[src/rtl/uart_rx_drain_pkg.sv]
// Shared types and constants for the UART receive-FIFO drain controller.
package uart_rx_drain_pkg;

   typedef enum logic [1:0] {
      IDLE    = 2'b00,
      COLLECT = 2'b01,
      PRESENT = 2'b11
   } state_e;

   localparam int unsigned WORD_BYTES = 4;

   // Bit positions inside irq_stat
   localparam int unsigned PE = 0;
   localparam int unsigned FE = 1;
   localparam int unsigned OV = 2;

endpackage

[src/rtl/uart_rx_drain_ctrl_if.sv]
// Word stream from the drain controller to the APB/DMA side.
interface uart_rx_drain_ctrl_if;

   logic        m_valid;
   logic        m_ready;
   logic [31:0] m_data;
   logic [2:0]  m_bcnt;
   logic        m_err;

   modport master (
      output m_valid,
      output m_data,
      output m_bcnt,
      output m_err,
      input  m_ready
   );

   modport slave (
      input  m_valid,
      input  m_data,
      input  m_bcnt,
      input  m_err,
      output m_ready
   );

endinterface

[src/rtl/uart_rx_word_packer.sv]
// Little-endian byte-to-word packer: lane registers, byte count and error tag.
module uart_rx_word_packer
   import uart_rx_drain_pkg::*;
(
   input  logic        pclk,
   input  logic        preset,
   input  logic        load,
   input  logic        clear,
   input  logic [7:0]  rx_byte,
   input  logic        bad,
   output logic [31:0] data,
   output logic [2:0]  bcnt,
   output logic        err
);

   logic [31:0] data_q, data_d;
   logic [2:0]  bcnt_q, bcnt_d;
   logic        err_q, err_d;
   logic        full;

   assign full = (bcnt_q >= 3'(WORD_BYTES));

   always_comb begin
      data_d = data_q;
      bcnt_d = bcnt_q;
      err_d  = err_q;
      if (clear) begin
         data_d = '0;
         bcnt_d = '0;
         err_d  = 1'b0;
      end else if (load && !full) begin
         // Lane select uses the low bits only; bcnt never exceeds 4.
         data_d[{bcnt_q[1:0], 3'b000} +: 8] = rx_byte;
         bcnt_d = bcnt_q + 3'd1;
         err_d  = err_q | bad;
      end
   end

   always_ff @(posedge pclk) begin
      if (preset) begin
         data_q <= '0;
         bcnt_q <= '0;
         err_q  <= 1'b0;
      end else begin
         data_q <= data_d;
         bcnt_q <= bcnt_d;
         err_q  <= err_d;
      end
   end

   assign data = data_q;
   assign bcnt = bcnt_q;
   assign err  = err_q;

endmodule

[src/rtl/uart_rx_drain_ctrl.sv]
// Drains the UART receive FIFO into 32-bit words with timeout flush, error
// filtering/tagging and sticky interrupt status.
module uart_rx_drain_ctrl
   import uart_rx_drain_pkg::*;
#(
   parameter int unsigned TO_W      = 16,
   parameter int unsigned ERR_CNT_W = 8
) (
   input  logic                 pclk,
   input  logic                 preset,
   input  logic                 cfg_en,
   input  logic [TO_W-1:0]      cfg_timeout,
   input  logic                 cfg_err_drop,
   input  logic                 rx_ne,
   input  logic [7:0]           rx_data,
   input  logic                 rx_pe,
   input  logic                 rx_fe,
   input  logic                 rx_ov,
   output logic                 ctrl_data_rd,
   uart_rx_drain_ctrl_if.master m_if,
   output logic [2:0]           irq_stat,
   input  logic [2:0]           irq_clr,
   output logic [ERR_CNT_W-1:0] err_cnt
);

   state_e                state_q, state_d;
   logic [TO_W-1:0]       to_cnt_q, to_cnt_d;
   logic [2:0]            irq_q, irq_d;
   logic [ERR_CNT_W-1:0]  err_cnt_q, err_cnt_d;

   logic        bad, pop, keep, drop, handshake, pk_clear, timed_out;
   logic [TO_W:0] to_inc;
   logic [31:0] pk_data;
   logic [2:0]  pk_bcnt;
   logic        pk_err;

   assign bad       = rx_pe | rx_fe;
   assign pop       = cfg_en & rx_ne & ((state_q == IDLE) | (state_q == COLLECT));
   assign keep      = pop & ~(bad & cfg_err_drop);
   assign drop      = pop & bad & cfg_err_drop;
   assign handshake = (state_q == PRESENT) & m_if.m_ready;
   assign pk_clear  = ~cfg_en | handshake;

   // Compare the count including the current idle cycle, so a timeout of T
   // flushes on the (T)th consecutive idle cycle and 0 flushes on the first.
   assign to_inc    = {1'b0, to_cnt_q} + (TO_W+1)'(1);
   assign timed_out = (to_inc >= {1'b0, cfg_timeout});

   always_comb begin
      state_d  = state_q;
      to_cnt_d = to_cnt_q;
      if (!cfg_en) begin
         state_d  = IDLE;
         to_cnt_d = '0;
      end else begin
         unique case (state_q)
            IDLE: begin
               if (pop)  to_cnt_d = '0;
               if (keep) state_d  = COLLECT;
            end
            COLLECT: begin
               if (pop) begin
                  to_cnt_d = '0;
                  if (keep && (pk_bcnt == 3'(WORD_BYTES - 1))) state_d = PRESENT;
               end else begin
                  to_cnt_d = to_inc[TO_W-1:0];
                  if (timed_out) state_d = PRESENT;
               end
            end
            PRESENT: begin
               if (handshake) begin
                  state_d  = IDLE;
                  to_cnt_d = '0;
               end
            end
            default: state_d = IDLE;
         endcase
      end
   end

   always_comb begin
      // A set in the same cycle as its clear takes precedence.
      irq_d = irq_q & ~irq_clr;
      if (cfg_en) begin
         if (pop & rx_pe) irq_d[PE] = 1'b1;
         if (pop & rx_fe) irq_d[FE] = 1'b1;
         if (rx_ov)       irq_d[OV] = 1'b1;
      end
      err_cnt_d = err_cnt_q;
      if (drop && (err_cnt_q != '1)) err_cnt_d = err_cnt_q + ERR_CNT_W'(1);
   end

   always_ff @(posedge pclk) begin
      if (preset) begin
         state_q   <= IDLE;
         to_cnt_q  <= '0;
         irq_q     <= '0;
         err_cnt_q <= '0;
      end else begin
         state_q   <= state_d;
         to_cnt_q  <= to_cnt_d;
         irq_q     <= irq_d;
         err_cnt_q <= err_cnt_d;
      end
   end

   uart_rx_word_packer u_packer (
      .pclk    (pclk),
      .preset  (preset),
      .load    (keep),
      .clear   (pk_clear),
      .rx_byte (rx_data),
      .bad     (bad),
      .data    (pk_data),
      .bcnt    (pk_bcnt),
      .err     (pk_err)
   );

   assign ctrl_data_rd = pop;
   assign m_if.m_valid = (state_q == PRESENT);
   assign m_if.m_data  = pk_data;
   assign m_if.m_bcnt  = pk_bcnt;
   assign m_if.m_err   = pk_err;
   assign irq_stat     = irq_q;
   assign err_cnt      = err_cnt_q;

endmodule
[src/flat_wrapper.sv]
// flat-port wrapper written by rule: the top's interface ports become plain ports
module uart_rx_drain_ctrl_flat import uart_rx_drain_pkg::*;
#(
   parameter int unsigned TO_W      = 16,
   parameter int unsigned ERR_CNT_W = 8
)
  (pclk, preset, cfg_en, cfg_timeout, cfg_err_drop, rx_ne, rx_data, rx_pe, rx_fe, rx_ov, ctrl_data_rd, irq_stat, irq_clr, err_cnt, m_if_m_valid, m_if_m_data, m_if_m_bcnt, m_if_m_err, m_if_m_ready);
  uart_rx_drain_ctrl_if m_if_i ();
  input  logic pclk;
  input  logic preset;
  input  logic cfg_en;
  input  logic [TO_W-1:0] cfg_timeout;
  input  logic cfg_err_drop;
  input  logic rx_ne;
  input  logic [7:0] rx_data;
  input  logic rx_pe;
  input  logic rx_fe;
  input  logic rx_ov;
  output logic ctrl_data_rd;
  output logic [2:0] irq_stat;
  input  logic [2:0] irq_clr;
  output logic [ERR_CNT_W-1:0] err_cnt;
  output wire logic [$bits(m_if_i.m_valid)-1:0] m_if_m_valid;
  output wire logic [$bits(m_if_i.m_data)-1:0] m_if_m_data;
  output wire logic [$bits(m_if_i.m_bcnt)-1:0] m_if_m_bcnt;
  output wire logic [$bits(m_if_i.m_err)-1:0] m_if_m_err;
  input wire logic [$bits(m_if_i.m_ready)-1:0] m_if_m_ready;
  assign m_if_m_valid = m_if_i.m_valid;
  assign m_if_m_data = m_if_i.m_data;
  assign m_if_m_bcnt = m_if_i.m_bcnt;
  assign m_if_m_err = m_if_i.m_err;
  assign m_if_i.m_ready = m_if_m_ready;
  uart_rx_drain_ctrl #(.TO_W(TO_W), .ERR_CNT_W(ERR_CNT_W)) u_core (.pclk(pclk), .preset(preset), .cfg_en(cfg_en), .cfg_timeout(cfg_timeout), .cfg_err_drop(cfg_err_drop), .rx_ne(rx_ne), .rx_data(rx_data), .rx_pe(rx_pe), .rx_fe(rx_fe), .rx_ov(rx_ov), .ctrl_data_rd(ctrl_data_rd), .m_if(m_if_i), .irq_stat(irq_stat), .irq_clr(irq_clr), .err_cnt(err_cnt));
endmodule
[config.mk]
export PLATFORM = asap7
export DESIGN_NAME = uart_rx_drain_ctrl_flat
export DESIGN_NICKNAME = d
export VERILOG_FILES = /design/src/rtl/uart_rx_drain_pkg.sv /design/src/rtl/uart_rx_drain_ctrl_if.sv /design/src/rtl/uart_rx_word_packer.sv /design/src/rtl/uart_rx_drain_ctrl.sv /design/src/flat_wrapper.sv
export SDC_FILE = /design/constraint.sdc
export NUM_CORES = 1
export LEC_CHECK = 0
export ABC_CLOCK_PERIOD_IN_PS = 1280
export BUFFER_PORTS_ARGS = -buffer_cell BUFx4_ASAP7_75t_R
export CAP_MARGIN = 15
export CORE_ASPECT_RATIO = 0.6
export CORE_MARGIN = 2
export CORE_UTILIZATION = 45
export CORNER = TC
export CTS_CLUSTER_SIZE = 16
export DETAILED_ROUTE_END_ITERATION = 6
export PLACE_DENSITY = 0.68
export SYNTH_ARGS = -nofsm -noshare
export SYNTH_HDL_FRONTEND = slang
export SYNTH_HIERARCHICAL = 1
export SYNTH_MINIMUM_KEEP_SIZE = 0
export SYNTH_SLANG_ARGS = --single-unit
[constraint.sdc]
# times in ps, capacitances in fF
create_clock -name pclk -period 1280 [get_ports pclk]
set_clock_uncertainty 20 [all_clocks]
set_input_delay 128 -clock pclk [delete_from_list [all_inputs] [get_ports pclk]]
set_output_delay 128 -clock pclk [all_outputs]
set_load 2 [all_outputs]
==> results of run 1 <==
[how the worst min path moves through the flow]
stage / from / to / slack, ps
5_1_grt: u_core/err_cnt[1] / u_core/err_cnt[2] / 50
3_3_place_gp: u_core/err_cnt[1] / u_core/err_cnt[2] / 50
3_5_place_dp: u_core/err_cnt[7] / u_core/err_cnt[7] / 52
6_report: u_core/err_cnt[1] / u_core/err_cnt[2] / 49
2_1_floorplan: u_core/err_cnt[2] / u_core/err_cnt[2] / 47
4_1_cts: u_core/err_cnt[1] / u_core/err_cnt[2] / 49
[metal layers]
metal | vias to the layer above | global-route usage (%)
M1 | 1845 | -
M7 | - | 0
M2 | 2445 | 17.4
M4 | 53 | 3.05
M6 | 0 | 0
M3 | 300 | 10.1
M5 | 0 | 1.92
[stage by stage]
stage | util, % | power [mW]
after detailed placement | 52.7 | 0.0776
final | 54.3 | 0.126
after global routing | 54.3 | 0.130
after global placement | 52.7 | 0.0776
after floorplan | - | 0.0725
after CTS | 54.3 | 0.127
[flip-flops by register name, summed over array words and instances, names as in the netlist]
name and cells:
u_core/u_packer/data 32, u_core/to_cnt_q 16, u_core/err_cnt 8, u_core/irq_stat 3
u_core/u_packer/bcnt 3, u_core/state_q 2, u_core/u_packer/err 1
[power by group through the flow]
stage | logic (mW) | clock network [mW] | registers [mW]
finish | 0.0145 | 0.0513 | 0.0605
global route | 0.0152 | 0.0539 | 0.0605
CTS | 0.0146 | 0.0520 | 0.0605
detailed placement | 0.0145 | 0 | 0.0631
global placement | 0.0145 | 0 | 0.0631
floorplan | 0.00949 | 0 | 0.0630
[worst max-delay path, delay by kind of cell (launching register included)]
kind	cells	cell delay, ps
AO/OA/AOI/OAI	2	49
flip-flops	1	83
XOR/XNOR	1	35
AND/OR/NAND/NOR	6	355
[layout make-up]
| type | count | area (sq um) | share of cell area [%] |
|---|---|---|---|
| Sequential cell | 65 | 19.0 | 27.2 |
| Timing Repair Buffer | 85 | 8.66 | 12.4 |
| Inverter | 78 | 3.43 | 4.92 |
| Tap cell | 64 | 1.87 | 2.68 |
| Multi-Input combinational cell | 330 | 34.7 | 49.8 |
| Clock inverter | 4 | 0.365 | 0.523 |
| Clock buffer | 12 | 1.68 | 2.41 |
[synthesized netlist by cell type, drive strengths merged, types with 6 or more instances]
| cell type | n |
|---|---|
| AND2 | 56 |
| AND3 | 29 |
| AND4 | 18 |
| AND5 | 9 |
| AO21 | 41 |
| AOI21 | 14 |
| BUF | 33 |
| DFFHQN | 65 |
| INV | 78 |
| MAJ | 6 |
| NAND2 | 17 |
| NOR2 | 8 |
| OA21 | 22 |
| OA211 | 8 |
| OAI21 | 7 |
| OAI22 | 9 |
| OR2 | 11 |
| OR3 | 18 |
| OR4 | 8 |
| XNOR2 | 11 |
| XOR2 | 9 |
[logic make-up (layout without fill, tap and decap cells)]
kind of cell / count (synthesis) / in the layout / synth area share (%)
AND/OR/NAND/NOR: 188 / 188 / 29.9
adder cells (fa/ha/maj): 6 / 6 / 1.30
AO/OA/AOI/OAI: 116 / 116 / 21.0
buffers and inverters: 111 / 179 / 11.0
flip-flops: 65 / 65 / 31.4
XOR/XNOR: 20 / 20 / 5.34
==> results.sh, run 1 <==
export IMPL_drc=0
export IMPL_setup_slack_ps=719
export IMPL_place_gp_congestion=0.585
export IMPL_ys_ff_latch=65
export IMPL_irDropWorstVdd_mv=0.751
export IMPL_wl_m4_um=150
export IMPL_synth_cell_types=41
export IMPL_switching_share_pct=25.6
export IMPL_fin_crit_sh_pct=43.8
export IMPL_async_reset_ff_share_pct=0
export IMPL_root_buffer="BUFx4"
export IMPL_drt_m2_wl_um=638
export IMPL_crit_type="flop to flop"
export IMPL_hold_path_depth=2
export IMPL_top_layer="M5"
export IMPL_vias_per_cell=7.28
export IMPL_setup_tns_ps=0
export IMPL_rr_startpoint="u_core/to_cnt_q[1]"
export IMPL_grt_pass1_vias=4077
export IMPL_synth_top_area_cell="DFFHQNx1"
export IMPL_power_frac_comb_pct=11.5
export IMPL_synthDominantCellAreaShare_pct=31.4
export IMPL_syn_to_final_growth_pct=15.5
export IMPL_synthCells=506
export IMPL_portBuffers=84
export IMPL_syn_cell_area_sq_um=60.3
export IMPL_cts_resized=0
export IMPL_worst_path_max_fanout=16
export IMPL_die_x_um=19.0
export IMPL_hold_viol_final=0
export IMPL_setup_viol=0
export IMPL_cpMostUsedCell="OR4x1"
export IMPL_drive_gt1_share_pct=40.1
export IMPL_io_pins=85
export IMPL_cts_sinks=65
export IMPL_synth_nets=542
export IMPL_clock_latency_ps=62
export IMPL_power_switching_mw=0.0324
export IMPL_n_fill_cell=659
export IMPL_n_antenna_cell=0
export IMPL_die_h_um=13.0
export IMPL_reg2reg_depth=9
export IMPL_nets=605
export IMPL_wl_um=1370
export IMPL_fin_area_sq_um=69.7
export IMPL_rows=32
export IMPL_fin_hold_ws_ps=48.5
export IMPL_seq_area_frac_synth_pct=31.4
export IMPL_maxSlewViolCount=0
export IMPL_syn_avg_cell_area_sq_um=0.119
export IMPL_maxSlewHeadroom_pct=51.3
export IMPL_dr_pass1_iters=3
export IMPL_clock_path_buffers=2
export IMPL_critPathLaunch="u_core/to_cnt_q[1]"
export IMPL_numCtsBuffers=9
export IMPL_end_kind="flop"
export IMPL_worstReg2RegEnd="u_core/state_q[1]"
export IMPL_intPower_mw=0.0939
export IMPL_grt_overflow_total=0
export IMPL_rsz0062_at_grt="false"
export IMPL_start_util_pct=47.0
export IMPL_cts_tree="built"
export IMPL_hp_class="flop to flop"
export IMPL_grt_pass1_wl_um=2100
export IMPL_yosys_top_cells_area="DFFHQNx1, AND2x2, AO21x1, INVx1, AND3x1"
export IMPL_crit_path_start_kind="flop"
export IMPL_place_area_sq_um=67.6
export IMPL_max_cap_viol_count=0
export IMPL_vias=4643
export IMPL_cts_hold_buffers=0
export IMPL_cp_endpoint="u_core/state_q[1]"
export IMPL_dp_hpwl_um=1060
export IMPL_grt_start_max_net_pins=60
export IMPL_yosys_warnings=34
export IMPL_critPathArrivalTime_ps=590
export IMPL_coreArea_sq_um=128
export IMPL_seqPwrFrac_pct=47.9
export IMPL_powerDensity_nw_per_um2=1810
export IMPL_grtUsageTotal_pct=6.60
export IMPL_dp_cells=622
export IMPL_cp_required_ps=1309
export IMPL_wl_per_cell_um=2.15
export IMPL_drtAntennaViolNets=0
export IMPL_dp_slack_ps=726
export IMPL_cpPeakStageDelay_ps=94
export IMPL_outcome="complete, no violations"
export IMPL_p_clk_share_pct=40.6
export IMPL_cts_setup_buffers=0
export IMPL_instances_no_fill=638
export IMPL_crit_slowest_cell="OR4x1"
export IMPL_leakagePower_nw=71.4
export IMPL_drt_iter0_drc=91
export IMPL_wl_m3_um=515
export IMPL_dieArea_sq_um=246
export IMPL_worst_pin_slew_ps=156
export IMPL_clk_pin_slew_worst_paths_ps=24
export IMPL_min_period_ps=561
export IMPL_mostFrequentLayoutCells="BUFx4, INVx1, DFFHQNx1"
export IMPL_rrSetupSlack_ps=719
export IMPL_cts_htree_levels=3
export IMPL_fmax_ghz=1.78
export IMPL_layout_cells_most_common="BUFx4"
export IMPL_path_cells="OR5x1, OR4x1, OR4x1, XNOR2x1, OR4x1, AND5x1, OA211x2, OR3x1, AOI21x1"
export IMPL_yosys_most_used_dff="DFFHQNx1"
Power figures use the tool's default switching activity.
==> run 2: changes to the inputs <==
ABC_AREA = 1   (was unset)
ABC_CLOCK_PERIOD_IN_PS = 523   (was 1280)
clock period = 523 ps   (was 1280 ps; I/O delays follow)
==> results.sh, run 2 <==
export IMPL_outcome="complete, no violations"
export IMPL_grt_overflow_total=0
export IMPL_vias_per_cell=6.62
export IMPL_irDropWorstVdd_mv=1.26
export IMPL_cp_required_ps=553
export IMPL_cts_sinks=65
export IMPL_setup_viol=0
export IMPL_cts_resized=0
export IMPL_dieArea_sq_um=252
export IMPL_drt_iter0_drc=71
export IMPL_cts_tree="built"
export IMPL_worst_path_max_fanout=9
export IMPL_maxSlewViolCount=0
export IMPL_total_power_mw=0.291
export IMPL_portBuffers=84
export IMPL_fin_hold_ws_ps=5.32
export IMPL_crit_slowest_cell="DFFHQNx1"
export IMPL_synth_top_area_cell="DFFHQNx1"
export IMPL_yosys_most_used_dff="DFFHQNx1"
export IMPL_clock_latency_ps=64
export IMPL_fmax_ghz=2.37
export IMPL_place_area_sq_um=71.3
export IMPL_die_x_um=19.2
export IMPL_fin_crit_sh_pct=80.7
export IMPL_synth_cell_types=32
export IMPL_drive_gt1_share_pct=28.0
export IMPL_powerDensity_nw_per_um2=3960
export IMPL_numCtsBuffers=9
export IMPL_critPathArrivalTime_ps=452
export IMPL_ys_ff_latch=65
export IMPL_dp_slack_ps=101
export IMPL_wl_um=1310
export IMPL_drc=0
export IMPL_io_pins=85
export IMPL_clock_path_buffers=2
export IMPL_hold_viol_final=0
export IMPL_syn_avg_cell_area_sq_um=0.122
export IMPL_drtAntennaViolNets=0
export IMPL_worst_pin_slew_ps=245
export IMPL_synth_nets=547
export IMPL_end_kind="flop"
export IMPL_min_period_ps=422
export IMPL_syn_cell_area_sq_um=62.5
export IMPL_cpPeakStageDelay_ps=77
export IMPL_root_buffer="BUFx4"
export IMPL_synthCells=511
export IMPL_clk_pin_slew_worst_paths_ps=25
export IMPL_coreArea_sq_um=135
export IMPL_utilization_pct=54.5
export IMPL_path_cells="NOR2x2, NAND2x2, NOR2x2, NAND2x1, NOR2x1, OAI21x1, NAND2x1, AOI21x1, NAND2x1, AOI21x1, OAI21x1, AOI21x1, NAND2x1, AOI21x1"
export IMPL_hp_class="input port to flop"
export IMPL_top_usage_layer="M2"
export IMPL_cts_hold_buffers=5
export IMPL_yosys_top_cells_area="DFFHQNx1, AOI21x1, NAND3x1, OAI21x1, INVx1"
export IMPL_gr_usage_m4_pct=2.25
export IMPL_instances_no_fill=665
export IMPL_fin_area_sq_um=73.4
export IMPL_cts_htree_levels=3
export IMPL_die_h_um=13.1
export IMPL_layout_cells_most_common="INVx1"
export IMPL_crit_type="flop to flop"
export IMPL_vias=4405
export IMPL_use_m3_pct=11.0
export IMPL_seq_area_frac_synth_pct=30.3
export IMPL_n_antenna_cell=0
export IMPL_yosys_top_cells_count="INVx1, DFFHQNx1, AOI21x1, OAI21x1, NAND3x1"
export IMPL_wl_per_cell_um=1.97
export IMPL_synthDominantCellAreaShare_pct=30.3
export IMPL_yosysMostFrequentCell="INVx1"
export IMPL_start_util_pct=46.4
export IMPL_dp_hpwl_um=1060
export IMPL_async_reset_ff_share_pct=0
export IMPL_rows=33
export IMPL_grt_pass1_vias=4236
export IMPL_grt_pass1_wl_um=2110
export IMPL_place_gp_congestion=0.541
export IMPL_max_cap_viol_count=0
export IMPL_maxSlewHeadroom_pct=23.6
export IMPL_nets=630
export IMPL_gr_usage_m2_pct=16.0
export IMPL_n_fill_cell=734
export IMPL_grt_start_max_net_pins=37
export IMPL_setup_slack_ps=101
export IMPL_syn_to_final_growth_pct=17.6
export IMPL_crit_path_start_kind="flop"
export IMPL_mostFrequentLayoutCells="INVx1, BUFx4, DFFHQNx1"
export IMPL_largest_register_ffs=32
export IMPL_setup_tns_ps=0
export IMPL_yosys_warnings=34
export IMPL_grtUsageTotal_pct=6.39
export IMPL_cts_setup_buffers=0
export IMPL_rsz0062_at_grt="false"
export IMPL_dr_pass1_iters=4
export IMPL_dp_cells=644
export IMPL_leakagePower_nw=68.1
==> run 2: changes by cell type after synthesis, sizes merged, moves of 29 or more <==
cell and change:
AOI21 +41, INV +30, AND2 -29, OAI21 +40
NAND3 +36, AO21 -30
==> run 2: critical path: cells and delay by family (launching register included) <==
| family | cells | cell delay (ps) |
|---|---|---|
| compound gates | 6 | 98 |
| flops | 1 | 77 |
| simple gates | 8 | 207 |
==> run 2: cell type report <==
class	instances	area [sq um]	share of cell area, %
clock inverter	7	0.860	1.17
inverter	108	4.87	6.63
multi-input combinational	319	36.7	50.0
tap	66	1.92	2.62
sequential	65	19.0	25.8
clock buffer	9	0.919	1.25
timing repair buffer	91	9.17	12.5
==> run 2: report_power, final <==
part	leakage (nW)	switching, mW	internal [mW]
combinational	52.0	0.0240	0.0158
clock	1.86	0.0638	0.0385
sequential	14.2	0.00112	0.148
==> run 2: cells by family (layout without fill, tap and decap cells) <==
family	after synthesis	count (layout)	synth area share, %
and+or+nand+nor	164	164	28.9
xor gates and xnor gates	14	14	3.69
DFF	65	65	30.3
adders and majority gates	1	1	0.210
buffers and inverters	127	215	10.9
AOI/OAI and AO/OA	140	140	26.0
==> run 2: final timing paths <==
path                                    startpoint  depth (start not counted)           endpoint  slack (ps)
worst min-delay path                        preset                          3  u_core/err_cnt[5]           5
worst min register to register   u_core/err_cnt[3]                          1  u_core/err_cnt[3]          33
worst max register to register  u_core/to_cnt_q[0]                         14  u_core/state_q[1]         101
worst max-delay path            u_core/to_cnt_q[0]                         14  u_core/state_q[1]         101
==> run 2: metal layers <==
layer	wire length, um	up-vias
M7	0	-
M6	0	0
M5	59	0
M4	107	57
M3	546	216
M2	597	2333
M1	-	1799
